**src/rtl/uart_tx_param_if.sv**
```systemverilog
// Ready/valid word channel from the MMIO side into the UART TX FIFO.
interface uart_tx_param_if #(
    parameter int DataWidth = 8
);
    logic [DataWidth-1:0] DataIn;
    logic                 DataInValid;
    logic                 DataInReady;

    modport master (
        output DataIn,
        output DataInValid,
        input  DataInReady
    );

    modport slave (
        input  DataIn,
        input  DataInValid,
        output DataInReady
    );
endinterface

```
**src/rtl/uart_tx_param.sv**
```systemverilog
// Parametrised UART transmitter: word FIFO, optional parity, 1/2 stop bits.
module uart_tx_param #(
    parameter int ClockFreq = 100_000_000,
    parameter int BaudRate  = 115_200,
    parameter int DataWidth = 8,
    parameter int FifoDepth = 4
) (
    input  logic                         Clock,
    input  logic                         Reset,
    uart_tx_param_if.slave               din,
    input  logic [1:0]                   ParityMode,
    input  logic                         TwoStop,
    output logic                         SOut,
    output logic                         Busy,
    output logic [$clog2(FifoDepth):0]   FifoCount
);

    localparam int SymbolEdgeTime = ClockFreq / BaudRate;
    localparam int CntW = $clog2(SymbolEdgeTime);
    localparam int PtrW = $clog2(FifoDepth);
    localparam int BitW = $clog2(DataWidth);

    typedef enum logic [2:0] {
        S_IDLE,
        S_START,
        S_DATA,
        S_PARITY,
        S_STOP
    } state_t;

    state_t state, nstate;

    logic [DataWidth-1:0] mem [FifoDepth];
    logic [PtrW-1:0]      wptr, rptr;
    logic [PtrW:0]        count;
    logic                 push, pop, fifo_ne;

    logic [CntW-1:0]      cyc;
    logic [BitW-1:0]      bitcnt;
    logic [DataWidth-1:0] shreg;
    logic                 par_q, par_en, two_q;
    logic                 bit_end, data_last, stop_last;

    assign fifo_ne         = (count != '0);
    assign din.DataInReady = (count != (PtrW+1)'(FifoDepth));
    assign push            = din.DataInValid && din.DataInReady;
    assign FifoCount       = count;

    assign bit_end   = (cyc == CntW'(SymbolEdgeTime - 1));
    assign data_last = bit_end && (bitcnt == BitW'(DataWidth - 1));
    assign stop_last = bit_end && (bitcnt == BitW'(two_q));

    // Pop either from idle or on the final stop cycle, so queued frames abut.
    assign pop = fifo_ne &&
                 ((state == S_IDLE) || ((state == S_STOP) && stop_last));

    always_ff @(posedge Clock) begin
        if (!Reset) begin
            wptr  <= '0;
            rptr  <= '0;
            count <= '0;
        end else begin
            if (push) wptr <= wptr + 1'b1;
            if (pop)  rptr <= rptr + 1'b1;
            case ({push, pop})
                2'b10:   count <= count + 1'b1;
                2'b01:   count <= count - 1'b1;
                default: ;
            endcase
        end
    end

    always_ff @(posedge Clock) begin
        if (Reset && push) mem[wptr] <= din.DataIn;
    end

    always_ff @(posedge Clock) begin
        if (!Reset) begin
            state  <= S_IDLE;
            cyc    <= '0;
            bitcnt <= '0;
        end else begin
            state <= nstate;
            if (state == S_IDLE || bit_end) cyc <= '0;
            else                            cyc <= cyc + 1'b1;
            if (bit_end)
                bitcnt <= (nstate != state) ? '0 : bitcnt + 1'b1;
        end
    end

    // Framing options are captured with the word so mid-frame changes wait.
    always_ff @(posedge Clock) begin
        if (!Reset) begin
            shreg  <= '0;
            par_q  <= 1'b0;
            par_en <= 1'b0;
            two_q  <= 1'b0;
        end else if (pop) begin
            shreg  <= mem[rptr];
            par_q  <= (^mem[rptr]) ^ (ParityMode == 2'b10);
            par_en <= (ParityMode == 2'b01) || (ParityMode == 2'b10);
            two_q  <= TwoStop;
        end else if (state == S_DATA && bit_end) begin
            shreg <= shreg >> 1;
        end
    end

    always_comb begin
        nstate = state;
        case (state)
            S_IDLE:   if (fifo_ne) nstate = S_START;
            S_START:  if (bit_end) nstate = S_DATA;
            S_DATA:   if (data_last) nstate = par_en ? S_PARITY : S_STOP;
            S_PARITY: if (bit_end) nstate = S_STOP;
            S_STOP:   if (stop_last) nstate = fifo_ne ? S_START : S_IDLE;
            default:  nstate = S_IDLE;
        endcase
    end

    always_comb begin
        SOut = 1'b1;
        Busy = 1'b1;
        case (state)
            S_IDLE:   Busy = 1'b0;
            S_START:  SOut = 1'b0;
            S_DATA:   SOut = shreg[0];
            S_PARITY: SOut = par_q;
            default:  ;
        endcase
    end

endmodule

```
**src/flat_wrapper.sv**
```systemverilog
// flat-port wrapper written by rule: the top's interface ports become plain ports
module uart_tx_param_flat 
#(
    parameter int ClockFreq = 100_000_000,
    parameter int BaudRate  = 115_200,
    parameter int DataWidth = 8,
    parameter int FifoDepth = 4
)
  (Clock, Reset, ParityMode, TwoStop, SOut, Busy, FifoCount, din_DataIn, din_DataInValid, din_DataInReady);
  uart_tx_param_if #(.DataWidth(DataWidth)) din_i ();
  input  logic Clock;
  input  logic Reset;
  input  logic [1:0] ParityMode;
  input  logic TwoStop;
  output logic SOut;
  output logic Busy;
  output logic [$clog2(FifoDepth):0] FifoCount;
  input wire logic [$bits(din_i.DataIn)-1:0] din_DataIn;
  input wire logic [$bits(din_i.DataInValid)-1:0] din_DataInValid;
  output wire logic [$bits(din_i.DataInReady)-1:0] din_DataInReady;
  assign din_i.DataIn = din_DataIn;
  assign din_i.DataInValid = din_DataInValid;
  assign din_DataInReady = din_i.DataInReady;
  uart_tx_param #(.ClockFreq(ClockFreq), .BaudRate(BaudRate), .DataWidth(DataWidth), .FifoDepth(FifoDepth)) u_core (.Clock(Clock), .Reset(Reset), .din(din_i), .ParityMode(ParityMode), .TwoStop(TwoStop), .SOut(SOut), .Busy(Busy), .FifoCount(FifoCount));
endmodule
```
**config.mk**
```make
export PLATFORM = asap7
export DESIGN_NAME = uart_tx_param_flat
export DESIGN_NICKNAME = d
export VERILOG_FILES = /design/src/rtl/uart_tx_param_if.sv /design/src/rtl/uart_tx_param.sv /design/src/flat_wrapper.sv
export SDC_FILE = /design/constraint.sdc
export NUM_CORES = 1
export LEC_CHECK = 0
export BUFFER_PORTS_ARGS = -buffer_cell BUFx2_ASAP7_75t_R
export CAP_MARGIN = 20
export CORE_ASPECT_RATIO = 1.75
export CORE_MARGIN = 1
export CORE_UTILIZATION = 33
export CORNER = WC
export DETAILED_ROUTE_END_ITERATION = 8
export GPL_TIMING_DRIVEN = 0
export SLEW_MARGIN = 10
export SYNTH_ARGS = -nofsm -noshare
export SYNTH_HDL_FRONTEND = slang
export SYNTH_SLANG_ARGS = --single-unit
```
**constraint.sdc**
```tcl
# times in ps, capacitances in fF
create_clock -name Clock -period 530 [get_ports Clock]
set_input_delay 106 -clock Clock [delete_from_list [all_inputs] [get_ports Clock]]
set_output_delay 106 -clock Clock [all_outputs]
set_load 5 [all_outputs]
```
Yosys cells after proc, flatten, opt, wreduce, memory -nomap -nowiden. Memory sizes are Yosys's and may differ from the RTL's. A register that Yosys moved wholly into a read port is not among the register bits. Index checks and enable logic that the tools add are counted.

Equality and inequality tests: 13. Add/subtract/negate cells: 6. Reduce and logical (&&, ||, !) cells: 16. Mux-type cells: 18. Bitwise operators: 2.

Operators with widths (number): $mux W3 (7); $mux W8 (2); $pmux W3 S5 (1); $add A10 B1 Y10 const B (1); $eq A10 B10 Y1 const B (1); $reduce_xor A8 Y1 (1); $logic_and A1 B1 Y1 (7); $add A3 B1 Y3 const B (2); $eq A3 B2 Y1 const B (2); $eq A3 B3 Y1 const B (2); $pmux W3 S2 (1); $add A2 B1 Y2 const B (2); $eq A2 B1 Y1 const B (2); $eq A2 B2 Y1 const B (2); $mux W1 (4); $mux W2 (2); $reduce_bool A2 Y1 (2); $eq A3 B1 Y1 (1); $eq A3 B1 Y1 const B (1); $logic_not A3 Y1 (1); $logic_or A1 B1 Y1 (3); $ne A3 B3 Y1 (1); $ne A3 B3 Y1 const B (1); $pmux W1 S3 (1); other kinds (5) (5).

Output and inout port bits: 6. Logic and storage cells: 66. Memories kept: 1. Input bits: 14. Flip-flop bits (word level): 34. RAM bits: 32.

Memory list: u_core.mem (depth 4, bits a word 8, read ports 1, clocked after memory_dff 1, wr ports 1, line uart_tx_param.sv:33) `logic [DataWidth-1:0] mem [FifoDepth];`.

Depth between registers and ports, before layout. Gate-level depths: netlist (run 1).

Depth after elaboration: 7. Mapped depth: 11. Gate-level depth less buffers: 7.

Worst setup path before layout (run 1). No wires, ideal clock.

Path type: register -> register. Start point: register u_core.bitcnt[0]. End point: register u_core.shreg[7]. Library setup time: 28.3 ps. Path slack: 49.7 ps. Path buffers: 2. Data arrival time: 452.0 ps. Cell stages (with the launch flop): 9. Path through: DFFHQNx1 XNOR2x2 AND3x1 AO31x2 NAND2x1 BUFx2 BUFx2 AND3x1 OA21x2.

Word-level cells in the longest chain between the ends: 6. Elaborated cells between the ends (all ways): 7. Classes of those cells: eq/ne: 1; mux: 1; reduce/logical: 5.

Ends and longest elaborated chain: start, declared (line uart_tx_param.sv:39) `logic [BitW-1:0] bitcnt;`; start signal, assigned (line uart_tx_param.sv:87) `bitcnt <= (nstate != state) ? '0 : bitcnt + 1'b1;`; $eq A3 B1 Y1 * (line uart_tx_param.sv:51) `assign stop_last = bit_end && (bitcnt == BitW'(two_q));`; $logic_and A1 B1 Y1 * (line uart_tx_param.sv:51); $logic_and A1 B1 Y1 * (line uart_tx_param.sv:55) `((state == S_IDLE) || ((state == S_STOP) && stop_last));`; $logic_or A1 B1 Y1 * (line uart_tx_param.sv:55); $logic_and A1 B1 Y1 * (line uart_tx_param.sv:54) `assign pop = fifo_ne &&`; $mux W8 / $reduce_bool A2 Y1 (equally long branches); end signal, assigned (line uart_tx_param.sv:99) `shreg <= mem[rptr];`; end signal, assigned (line uart_tx_param.sv:104) `shreg <= shreg >> 1;`; end, declared (line uart_tx_param.sv:40) `logic [DataWidth-1:0] shreg;`.

Every way passes the cells marked *; elsewhere a longest branch is shown, timed or not. A chain may end at the register's enable or synchronous reset.

Worst setup path in the final report (run 1).
Start point: register u_core.bitcnt[0]. End point: register u_core.bitcnt[2].

Word-level cells in the longest chain between the ends: 6. Elaborated cells between the ends (all ways): 10. Classes of those cells: add/sub: 1; eq/ne: 3; mux: 4; reduce/logical: 2.

Ends and longest elaborated chain: $eq A3 B1 Y1 / $eq A3 B3 Y1 (equally long branches) (line uart_tx_param.sv:51, uart_tx_param.sv:50); $logic_and A1 B1 Y1 (on tied branches) (line uart_tx_param.sv:51, uart_tx_param.sv:50); $mux W3 (on tied branches) (line uart_tx_param.sv:115, uart_tx_param.sv:113); $pmux W3 S5 (line uart_tx_param.sv:110) `case (state)`; $ne A3 B3 Y1 (line uart_tx_param.sv:87); $mux W3 * (line uart_tx_param.sv:87).

Marked as above.

==> implementation parameters, run 1 <==
Parameter                              Value

Run status
  Outcome ... finished, final reports clean

Finish
  Post-synthesis to final-layout area growth ... 14.53%
  Share of the core filled with cells ... around two fifths
  Final antenna diode count ... 0
  Count of fill cells added during filler insertion ... about 760
  Final net count ... 425
  Proportion of layout cells with a drive suffix above 1 ... 34.46%

Drt
  DRC violation total after the first TritonRoute iteration ... 82
  Wire length after detailed routing ... 893 um
  Remaining design rule violation count ... 0
  DR WL/cell ... 1.669 um
  Detail Route Antenna Nets ... 0
  Ratio of routed vias to standard cells ... 5.970
  Detailed-route via count ... around 3200
  Number of iterations in the first detailed-routing pass ... 3

Floorplanning
  Core ar. ... 150.5 sq um
  Starting density of the core ... 33.54%
  Full die area ... 208.3 sq um
  Die width ... 11.35 um
  Number of top-level pins ... 20
  Standard-cell rows ... 60
  Height of the die ... between 15 and 20 um

Critical path
  Critical path class ... flop to flop
  Arrival time reported for the critical path endpoint ... 583 ps
  CP startpoint kind ... flop
  Buf/Inv on CP ... 2
  Cell-by-cell listing of the critical path ... XNOR2x2, AND3x1, AO31x2, NAND2x1, BUFx2, AND4x1, OA211x2, BUFx2
  Cell family contributing the most delay on the critical path ... simple AND/OR/NAND/NOR gates
  Slowest cell on the critical path ... DFFHQNx1
  Crit Path Max Fanout ... 10
  Worst Path Required ... between 600 and 700 ps
  FF-to-FF path depth ... 8
  Worst path max stage delay ... roughly 110 ps
  R2R Path Start ... u_core.bitcnt[0]
  Terminus of the critical flop-to-flop path ... u_core.bitcnt[2]
  Sort of element at the end of the critical path ... flop
  Crit path top cell by count ... BUFx2
  Setup slack of the worst register-to-register path ... 19 ps

GRT
  Most congested layer reported by global routing ... M3
  Global-route track usage on M4 ... under 10%
  Total overflow reported by the global router ... 0
  GRT Util Overall ... 5.575%
  Grt M3 use ... roughly 13%
  First-pass GRT wire length ... between 1 and 1.5 mm
  Routing usage on M2 ... 10.91%
  Largest net degree at the start of global routing ... 12
  Vias in the first global route ... 3177

Hold path
  Hold path endpoint ... u_core.mem[2][7]
  Source of the worst hold timing path ... din_DataIn[7]
  Worst hold path cell count ... 2
  Min-delay worst type ... primary input to flop

STA
  Final hold violations ... 0
  Pin slew with the least headroom to its limit ... 114.3 ps
  Post-route clock skew ... between 6 and 7 ps
  Final critical delay including setup and external delays ... roughly 510 ps
  Period utilisation layout ... 96.36%
  Number of setup violations in the final report ... 0
  Accumulated negative setup slack ... 0 ps
  Max transition margin ... ~64%
  Setup repair after global routing missed its margin ... no
  Achievable Freq ... 1.958 GHz
  Count of final max-slew check failures ... 0

Clock network
  Clock latency reported for the late side of the worst-skew pair ... ~91 ps
  Count of clock tree sinks ... approximately 70
  CTS-repair resized insts ... 0
  Cell at the root of the clock tree ... BUFx4
  TritonCTS clock tree ... built
  Inserted Clock Buffers ... 9
  Post-CTS Hold Buffers ... 0
  Deepest level of the CTS H-tree ... 3
  Post-CTS setup buffer count ... 0
  Clock Tree Buf Depth ... 2
  Clk slew on worst S/H paths ... 34 ps

Logic synthesis
  Count of warnings emitted by yosys ... 1
  Syn Nets ... approximately 400
  Dominant synthesized flop cell ... DFFHQNx1
  Cell area after technology mapping ... 50.46 sq um
  Post-synthesis async set-or-reset flop share ... 0%
  Part of the Yosys area used for sequential elements ... around 40%
  Count of mapped cells out of synthesis ... 381
  Mean post-synth cell area ... ~0.13 sq um
  Number of register bits inferred by synthesis ... 68
  Synth cell types ... 33

Placed design
  Hpwl dp ... roughly 680 um
  Final Wtd Congestion ... approximately 0.5
  Input/output buffers ... 19

Power
  Leakage ... between 600 and 700 nW
  Power Density ... 11310 nW/um^2
  Max IR drop VDD ... 2.741 mV

Flow run
  Number of max-cap violations ... 0
worst register-to-register path, stage delays in order (launching register included):
cell	delay (ps)
DFFHQNx1	115
XNOR2x2	70
AND3x1	34
AO31x2	42
NAND2x1	30
BUFx2	60
AND4x1	70
OA211x2	46
BUFx2	26
Yosys cell counts (all sizes together) (3+ instances only):
master	n	area share, %
DFFHQN	68	39
NOR2	50	8.7
AO21	37	6.4
INV	28	2.5
BUF	27	4.6
AND2	23	4.0
NAND2	23	4.0
AND3	22	3.8
OA211	17	3.9
OA21	14	2.8
OR3	10	1.7
XNOR2	10	3.2
AND4	7	1.4
AO211	7	3.2
OAI22	6	1.7
AOI211	5	1.7
OAI21	4	0.92
OR2	4	0.69
XOR2	4	1.3
AOI21	3	0.69
through the flow:
step / worst slack [ps] / total power, W / hold slack [ps] / std cells / instance area [sq um]
floorplan: 49.66 / 0.0005107 / 97.41 / 381 / 50.46
global placement: 9.363 / 0.0005435 / 100.6 / 520 / 55.35
detailed placement: 11.04 / 0.0005460 / 101.1 / 520 / 55.35
CTS: 5.728 / 0.0006569 / 48.57 / 535 / 57.78
global route: 2.655 / 0.0006793 / 45.39 / 535 / 57.80
finish: 19.28 / 0.0006539 / 50.44 / 535 / 57.80
registers in the layout (all words and copies together), names as in the netlist, named ones only:
signal,flops
u_core.cyc,10
u_core.rptr,2
u_core.mem,32
u_core.wptr,2
u_core.par_en,1
u_core.state,3
u_core.par_q,1
u_core.two_q,1
u_core.bitcnt,3
u_core.FifoCount,3
u_core.shreg,8
final cells by class:
| class | instances | area, sq um | share of cell area, % |
|---|---|---|---|
| clock buffers | 15 | 2.435 | 4.213 |
| repair buffers | 19 | 1.385 | 2.397 |
| inverters | 28 | 1.239 | 2.144 |
| plain buffers | 27 | 2.333 | 4.036 |
| flip-flops and latches | 68 | 19.83 | 34.31 |
| well taps | 120 | 3.499 | 6.054 |
| multi-input cells | 258 | 27.08 | 46.85 |
worst max-delay path by stage:
stage | cells past startpoint | start | endpoint | slack, ps
5_1_grt | 8 | u_core.cyc[0] | u_core.shreg[2] | 3
3_5_place_dp | 8 | u_core.bitcnt[0] | u_core.shreg[7] | 11
3_3_place_gp | 8 | u_core.bitcnt[0] | u_core.shreg[7] | 9
4_1_cts | 8 | u_core.bitcnt[0] | u_core.shreg[7] | 6
6_report | 8 | u_core.bitcnt[0] | u_core.bitcnt[2] | 19
2_1_floorplan | 8 | u_core.bitcnt[0] | u_core.shreg[7] | 50
routing by layer:
layer  wire length (um)  vias up
M5                   19        0
M7                    0        -
M2                  331     1743
M3                  508       80
M1                    -     1351
M4                   34       20
M6                    0        0
cells in the final DEF (no fill, tap or decap), types with 14 or more instances in the layout:
cell type | synthesis | layout
NAND2x1 | 23 | 23
OA211x2 | 17 | 17
NOR2x1 | 50 | 50
AND2x2 | 23 | 23
AND3x1 | 22 | 22
BUFx2 | 19 | 37
AO21x1 | 37 | 37
INVx1 | 27 | 27
OA21x2 | 14 | 14
DFFHQNx1 | 68 | 68
power by group:
part	internal, W	switching, W	leakage (nW)
sequential	0.000203	0.0000348	196
clock	0.0000711	0.0000424	46.9
combinational	0.000162	0.000140	419
cell families after synthesis:
| family | after synthesis | synth area share [%] |
|---|---|---|
| xor+xnor | 14 | 4.450 |
| compound gates | 98 | 23.06 |
| simple gates | 146 | 26.15 |
| buf+inv | 55 | 7.050 |
| flops | 68 | 39.30 |
Power figures use the tool's default switching activity.
==> inputs of run 2 (changes only) <==
Settings changed: CORE_ASPECT_RATIO 1.75 to 0.9, TNS_END_PERCENT set to 100.
==> run 2 against run 1 <==
Net effect:
- register-to-register slack hardly changed
- critical path depth stayed put
- maximum frequency is 0.28% lower
- largest power group unchanged
- setup slack worse by 1.4 ps
- die area is 0.90% lower
- final area is 1.9% lower
- combinational power hardly changed
- clock-buffer cell count is 3 lower
- sequential cell count stayed put
==> implementation parameters, run 2 (synthesis gave the netlist of run 1 again) <==
Parameter                              Value

Critical path
  CP startpoint kind ... flop (unchanged)
  Slowest cell on the critical path ... DFFHQNx1 (unchanged)
  Buf/Inv on CP ... 1 (was 2)
  Sort of element at the end of the critical path ... flop (unchanged)
  Crit Path Max Fanout ... 10 (unchanged)
  FF-to-FF path depth ... 8 (unchanged)
  Cell-by-cell listing of the critical path ... NOR2x1, AND4x1, NAND2x1, OR4x1, BUFx3, NAND2x1, NOR2x1, OA21x2 (was XNOR2x2, AND3x1, AO31x2, NAND2x1, BUFx2, AND4x1, OA211x2, BUFx2)
  Worst path max stage delay ... 111 ps (was 115 ps)
  Arrival time reported for the critical path endpoint ... 602 ps (was 583 ps)
  Critical Path Stages ... 8 (unchanged)
  Setup slack of the worst register-to-register path ... 18 ps (was 19 ps)
  R2R Path Start ... u_core.cyc[0] (was u_core.bitcnt[0])
  Critical path class ... flop to flop (unchanged)
  Terminus of the critical flop-to-flop path ... u_core.shreg[4] (was u_core.bitcnt[2])
  Worst Path Required ... 620 ps (was 602 ps)
  Cell family contributing the most delay on the critical path ... simple AND/OR/NAND/NOR gates (unchanged)

STA
  Pin slew with the least headroom to its limit ... 117.4 ps (was 114.3 ps)
  Final worst setup slack ... 17.85 ps (was 19.28 ps)
  Final critical delay including setup and external delays ... 512.2 ps (was 510.7 ps)
  Achievable Freq ... 1.953 GHz (was 1.958 GHz)
  Setup repair after global routing missed its margin ... no (unchanged)
  Period utilisation layout ... 96.63% (was 96.36%)
  Accumulated negative setup slack ... 0 ps (unchanged)
  Final hold violations ... 0 (unchanged)
  Post-route clock skew ... 6.450 ps (was 6.383 ps)
  Max transition margin ... 63.30% (was 64.28%)
  Number of setup violations in the final report ... 0 (unchanged)
  Count of final max-slew check failures ... 0 (unchanged)

Finish
  Number of flip-flops under the largest register name ... 32 (unchanged)
  Final net count ... 427 (was 425)
  Highest-count cells in the layout ignoring fill and taps ... DFFHQNx1, NOR2x1, BUFx2, AO21x1, INVx1 (unchanged)
  Count of fill cells added during filler insertion ... 721 (was 758)
  Proportion of layout cells with a drive suffix above 1 ... 34.93% (was 34.46%)
  Most frequent standard cell in the layout excluding fill and tap cells ... DFFHQNx1 (unchanged)
  Post-synthesis to final-layout area growth ... 12.34% (was 14.53%)
  Non-filler instance count after layout ... 504 (was 535)
  Final antenna diode count ... 0 (unchanged)
  Top register by number of flip-flops ... u_core.mem (unchanged)
  Largest registers ... u_core.mem: 32 flops, u_core.cyc: 10 flops, u_core.shreg: 8 flops (unchanged)
  Share of the core filled with cells ... 37.67% (was 38.41%)

Clock network
  CTS-repair resized insts ... 0 (unchanged)
  Cell at the root of the clock tree ... BUFx4 (unchanged)
  Post-CTS Hold Buffers ... 0 (unchanged)
  Count of clock tree sinks ... 68 (unchanged)
  TritonCTS clock tree ... built (unchanged)
  Deepest level of the CTS H-tree ... 3 (unchanged)
  Inserted Clock Buffers ... 9 (unchanged)
  Clk slew on worst S/H paths ... 38 ps (was 34 ps)
  Clock latency reported for the late side of the worst-skew pair ... 94 ps (was 91 ps)
  Clock Tree Buf Depth ... 2 (unchanged)

Run status
  Outcome ... finished, final reports clean (unchanged)

Drt
  Detail Route Antenna Nets ... 0 (unchanged)
  DR WL/cell ... 1.720 um (was 1.669 um)
  Number of iterations in the first detailed-routing pass ... 3 (unchanged)
  DRC violation total after the first TritonRoute iteration ... 43 (was 82)
  M3 routed wirelength ... 412 um (was 508 um)
  Detailed-route via count ... 3188 (was 3194)
  Wire length on M4 ... 41 um (was 34 um)
  Remaining design rule violation count ... 0 (unchanged)
  Ratio of routed vias to standard cells ... 6.325 (was 5.970)
  Wire length after detailed routing ... 867 um (was 893 um)
  Routed length on M2 ... 381 um (was 331 um)

Hold path
  Worst hold path cell count ... 2 (unchanged)
  Source of the worst hold timing path ... din_DataIn[2] (was din_DataIn[7])
  Hold path endpoint ... u_core.mem[1][2] (was u_core.mem[2][7])
  Min-delay worst type ... primary input to flop (unchanged)

Power
  Switching power ... 0.0002226 W (was 0.0002171 W)
  Leakage ... 658.4 nW (was 662.1 nW)
  Max IR drop VDD ... 2.821 mV (was 2.741 mV)
  Switching Share ... 34.64% (was 33.20%)
  Design Power ... 0.0006426 W (was 0.0006539 W)
  Sequential group share of total power ... 37.0% (was 36.5%)
  Combinational group share of total power ... 47.0% (was 46.2%)
  Portion of total power attributed to the clock network ... 15.9% (was 17.4%)
  Power Density ... 11340 nW/um^2 (was 11310 nW/um^2)
  Int Power ... 0.0004193 W (was 0.0004361 W)

GRT
  Total overflow reported by the global router ... 0 (unchanged)
  Largest net degree at the start of global routing ... 14 (was 12)
  GRT Util Overall ... 5.344% (was 5.575%)
  Vias in the first global route ... 3077 (was 3177)
  First-pass GRT wire length ... 1.405 mm (was 1.490 mm)

Floorplanning
  Full die area ... 206.4 sq um (was 208.3 sq um)
  Height of the die ... 13.73 um (was 18.36 um)
  Starting density of the core ... 33.54% (unchanged)
  Core ar. ... 150.5 sq um (unchanged)
  Die width ... 15.03 um (was 11.35 um)
  Number of top-level pins ... 20 (unchanged)
  Standard-cell rows ... 43 (was 60)

Placed design
  Input/output buffers ... 19 (unchanged)
  Final Wtd Congestion ... 0.5158 (was 0.5096)
  Cell total after placement ... 486 (was 520)
  Worst slack, placed ... 12.51 ps (was 11.04 ps)
  Hpwl dp ... 633 um (was 676.9 um)

Flow run
  Number of max-cap violations ... 0 (unchanged)
## run 2: changes by cell type in the layout (fill, tap and decap cells not counted), sizes merged
| cell | before | now |
|---|---|---|
| BUF | 61 | 60 |
| INV | 28 | 32 |
## run 2: per-stage QoR
step           hold WS [ps]  instance area, sq um
2_1_floorplan         97.41                 50.46
3_3_place_gp          100.3                 54.35
3_5_place_dp          101.1                 54.35
4_1_cts               44.06                 56.54
5_1_grt               37.85                 56.69
6_report              46.22                 56.69
## run 2: what timing repair did
item / CTS / global route
setup buffers: 0 / 2
hold endpoints to repair: 0 / 0
setup endpoints to repair: 0 / 1
## run 2: per-layer routing
layer	share of wire, %	GRT usage [%]	vias to the layer above
M3	48	10.32	87
M5	3.5	2.556	0
M4	4.7	1.529	33
M2	44	11.79	1712
M1	-	-	1356
M7	0	0	-
M6	0	0	0
## run 2: worst max path at each step
stage | startpoint | endpoint | slack, ps
after floorplan | u_core.bitcnt[0] | u_core.shreg[7] | 50
final | u_core.cyc[0] | u_core.shreg[4] | 18
after global placement | u_core.bitcnt[0] | u_core.shreg[7] | 15
after global routing | u_core.cyc[0] | u_core.shreg[2] | 1
after CTS | u_core.bitcnt[0] | u_core.shreg[7] | 9
after detailed placement | u_core.bitcnt[0] | u_core.shreg[7] | 13
## run 2: cell type report
type	count	area, sq um	area share, %
multi-input combinational	258	27.08	47.76
sequential	68	19.83	34.98
tap	86	2.508	4.424
buffer	27	2.318	4.090
clock buffer	12	1.764	3.112
timing repair buffer	21	1.531	2.701
inverter	28	1.239	2.186
clock inverter	4	0.4228	0.7459
## run 2: power by group through the flow
| stage | Clock, W | Sequential (W) | Combinational (W) |
|---|---|---|---|
| floorplan | 0 | 0.000240 | 0.000271 |
| global placement | 0 | 0.000243 | 0.000301 |
| detailed placement | 0 | 0.000244 | 0.000303 |
| CTS | 0.000104 | 0.000238 | 0.000305 |
| global route | 0.000108 | 0.000241 | 0.000319 |
| finish | 0.000102 | 0.000238 | 0.000302 |
==> inputs of run 3 (changes only) <==
Settings changed: MAX_ROUTING_LAYER set to M5.
==> run 3 against run 2 <==
Net effect:
- hold slack hardly changed
- clock skew is 0.32 ps higher
- sequential cell count unchanged
- die area is the same
- final area did not move
- non-clock buffer count unchanged
- sequential power barely moved
- largest cell class unchanged
- largest power group unchanged
==> implementation parameters, run 3 (synthesis gave the netlist of run 1 again) <==
Parameter                              Value

Run status
  Outcome ... finished, final reports clean (unchanged)

Power
  Power Density ... 11340 nW/um^2 (about the same)
  Portion of total power attributed to the clock network ... 15.9% (about the same)
  Switching Share ... 34.69% (was 34.64%)
  Switching power ... 0.0002231 W (was 0.0002226 W)
  Sequential group share of total power ... 37.0% (about the same)
  Combinational group share of total power ... 47.1% (was 47.0%)
  Int Power ... 0.0004193 W (about the same)
  Leakage ... 658.4 nW (unchanged)
  Max IR drop VDD ... 2.822 mV (was 2.821 mV)

Finish
  Highest-count cells in the layout ignoring fill and taps ... DFFHQNx1, NOR2x1, BUFx2, AO21x1, INVx1 (unchanged)
  Top register by number of flip-flops ... u_core.mem (unchanged)
  Most frequent standard cell in the layout excluding fill and tap cells ... DFFHQNx1 (unchanged)
  Final antenna diode count ... 0 (unchanged)
  Share of the core filled with cells ... 37.67% (unchanged)
  Proportion of layout cells with a drive suffix above 1 ... 34.93% (unchanged)
  Post-synthesis to final-layout area growth ... 12.34% (unchanged)
  Number of flip-flops under the largest register name ... 32 (unchanged)
  Finished layout cell area ... 56.69 sq um (unchanged)
  Final net count ... 427 (unchanged)
  Largest registers ... u_core.mem: 32 flops, u_core.cyc: 10 flops, u_core.shreg: 8 flops (unchanged)

Placed design
  Placed Instance Area ... 54.35 sq um (unchanged)
  Input/output buffers ... 19 (unchanged)
  Final Wtd Congestion ... 0.5408 (was 0.5158)
  Hpwl dp ... 633 um (unchanged)

GRT
  Total overflow reported by the global router ... 0 (unchanged)
  First-pass GRT wire length ... 1.406 mm (was 1.405 mm)
  GRT Util Overall ... 6.964% (was 5.344%)
  Vias in the first global route ... 3083 (was 3077)
  Largest net degree at the start of global routing ... 14 (unchanged)

Clock network
  Clock latency reported for the late side of the worst-skew pair ... 94 ps (about the same)
  Inserted Clock Buffers ... 9 (unchanged)
  Clock Tree Buf Depth ... 2 (unchanged)
  TritonCTS clock tree ... built (unchanged)
  Clk slew on worst S/H paths ... 39 ps (was 38 ps)
  Cell at the root of the clock tree ... BUFx4 (unchanged)
  Deepest level of the CTS H-tree ... 3 (unchanged)
  Count of clock tree sinks ... 68 (unchanged)
  CTS-repair resized insts ... 0 (unchanged)

STA
  Pin slew with the least headroom to its limit ... 116.0 ps (was 117.4 ps)
  Final critical delay including setup and external delays ... 514.8 ps (was 512.2 ps)
  Number of setup violations in the final report ... 0 (unchanged)
  Post-route clock skew ... 6.770 ps (was 6.450 ps)
  Max transition margin ... 63.74% (was 63.30%)
  Achievable Freq ... 1.942 GHz (was 1.953 GHz)
  Count of final max-slew check failures ... 0 (unchanged)
  Setup repair after global routing missed its margin ... no (unchanged)
  Final hold violations ... 0 (unchanged)
  Period utilisation layout ... 97.13% (was 96.63%)
  Accumulated negative setup slack ... 0 ps (unchanged)

Floorplanning
  Number of top-level pins ... 20 (unchanged)
  Standard-cell rows ... 43 (unchanged)
  Starting density of the core ... 33.54% (unchanged)
  Full die area ... 206.4 sq um (unchanged)
  Die width ... 15.03 um (unchanged)
  Height of the die ... 13.73 um (unchanged)
  Core ar. ... 150.5 sq um (unchanged)

Critical path
  Critical path class ... flop to flop (unchanged)
  Sort of element at the end of the critical path ... flop (unchanged)
  Setup slack of the worst register-to-register path ... 15 ps (was 18 ps)
  Crit Path Max Fanout ... 10 (unchanged)
  R2R Path Start ... u_core.cyc[0] (unchanged)
  Worst Path Required ... 619 ps (was 620 ps)
  Worst setup path startpoint ... u_core.cyc[0] (unchanged)
  Worst setup path endpoint ... u_core.shreg[2] (was u_core.shreg[4])
  FF-to-FF path depth ... 8 (unchanged)
  CP startpoint kind ... flop (unchanged)
  Arrival time reported for the critical path endpoint ... 604 ps (was 602 ps)
  Terminus of the critical flop-to-flop path ... u_core.shreg[2] (was u_core.shreg[4])

Drt
  Remaining design rule violation count ... 0 (unchanged)
  Ratio of routed vias to standard cells ... 6.333 (was 6.325)
  Number of iterations in the first detailed-routing pass ... 3 (unchanged)
  Detail Route Antenna Nets ... 0 (unchanged)
  DRC violation total after the first TritonRoute iteration ... 49 (was 43)
  Detailed-route via count ... 3192 (was 3188)
  DR WL/cell ... 1.716 um (was 1.720 um)
  Wire length after detailed routing ... 865 um (was 867 um)

Hold path
  Min-delay worst type ... primary input to flop (unchanged)
  Worst hold path cell count ... 2 (unchanged)

Flow run
  Number of max-cap violations ... 0 (unchanged)
==> run 3: cell counts in the layout (fill, tap and decap cells not counted) <==
Identical to the previous run, type by type.
==> run 3: worst min path at each step <==
stage,from,endpoint,slack (ps)
after detailed placement,u_core.rptr[0],u_core.rptr[0],101
after CTS,din_DataIn[7],u_core.mem[1][7],44
after global placement,u_core.rptr[0],u_core.rptr[0],100
final,din_DataIn[2],u_core.mem[1][2],46
after global routing,din_DataIn[2],u_core.mem[3][2],38
after floorplan,u_core.rptr[0],flop,97
==> run 3: worst max-delay path, cell delays in order, from the launching register on <==
cell and delay [ps]:
DFFHQNx1 111, NOR2x1 25, AND4x1 78, NAND2x1 48
OR4x1 66, BUFx3 46, NAND2x1 61, NOR2x1 31
OA21x2 41
==> run 3: stage by stage <==
stage | power, W | setup WS (ps) | hold slack (ps) | std cells
5_1_grt | 0.0006677 | 1.272 | 37.88 | 504
3_3_place_gp | 0.0005444 | 15.31 | 100.4 | 486
3_5_place_dp | 0.0005470 | 12.45 | 101.1 | 486
4_1_cts | 0.0006464 | 9.246 | 44.03 | 502
6_report | 0.0006430 | 15.19 | 46.20 | 504
2_1_floorplan | 0.0005107 | 49.66 | 97.41 | 381
==> run 3: final cells by class <==
type	instances	area (sq um)
fill	721	93.78
multi-input combinational	258	27.08
sequential	68	19.83
tap	86	2.508
buffer	27	2.318
clock buffer	12	1.764
timing repair buffer	21	1.531
inverter	28	1.239
clock inverter	4	0.4228
==> run 3: metal layers <==
metal	routed length, um	track usage (%)
M7	0	-
M6	0	-
M5	29	2.477
M4	36	1.415
M3	416	10.44
M2	382	11.84
==> run 3: power by group through the flow <==
stage / registers [W] / clock network, W / logic (W)
detailed placement: 0.000244 / 0 / 0.000303
global placement: 0.000243 / 0 / 0.000301
global route: 0.000241 / 0.000108 / 0.000319
CTS: 0.000238 / 0.000104 / 0.000305
floorplan: 0.000240 / 0 / 0.000271
finish: 0.000238 / 0.000102 / 0.000303
==> run 3: timing repair <==
| action | CTS | global route |
|---|---|---|
| hold buffers | 0 | 0 |
| setup buffers | 0 | 2 |
| endpoints found under the setup margin | 0 | 1 |
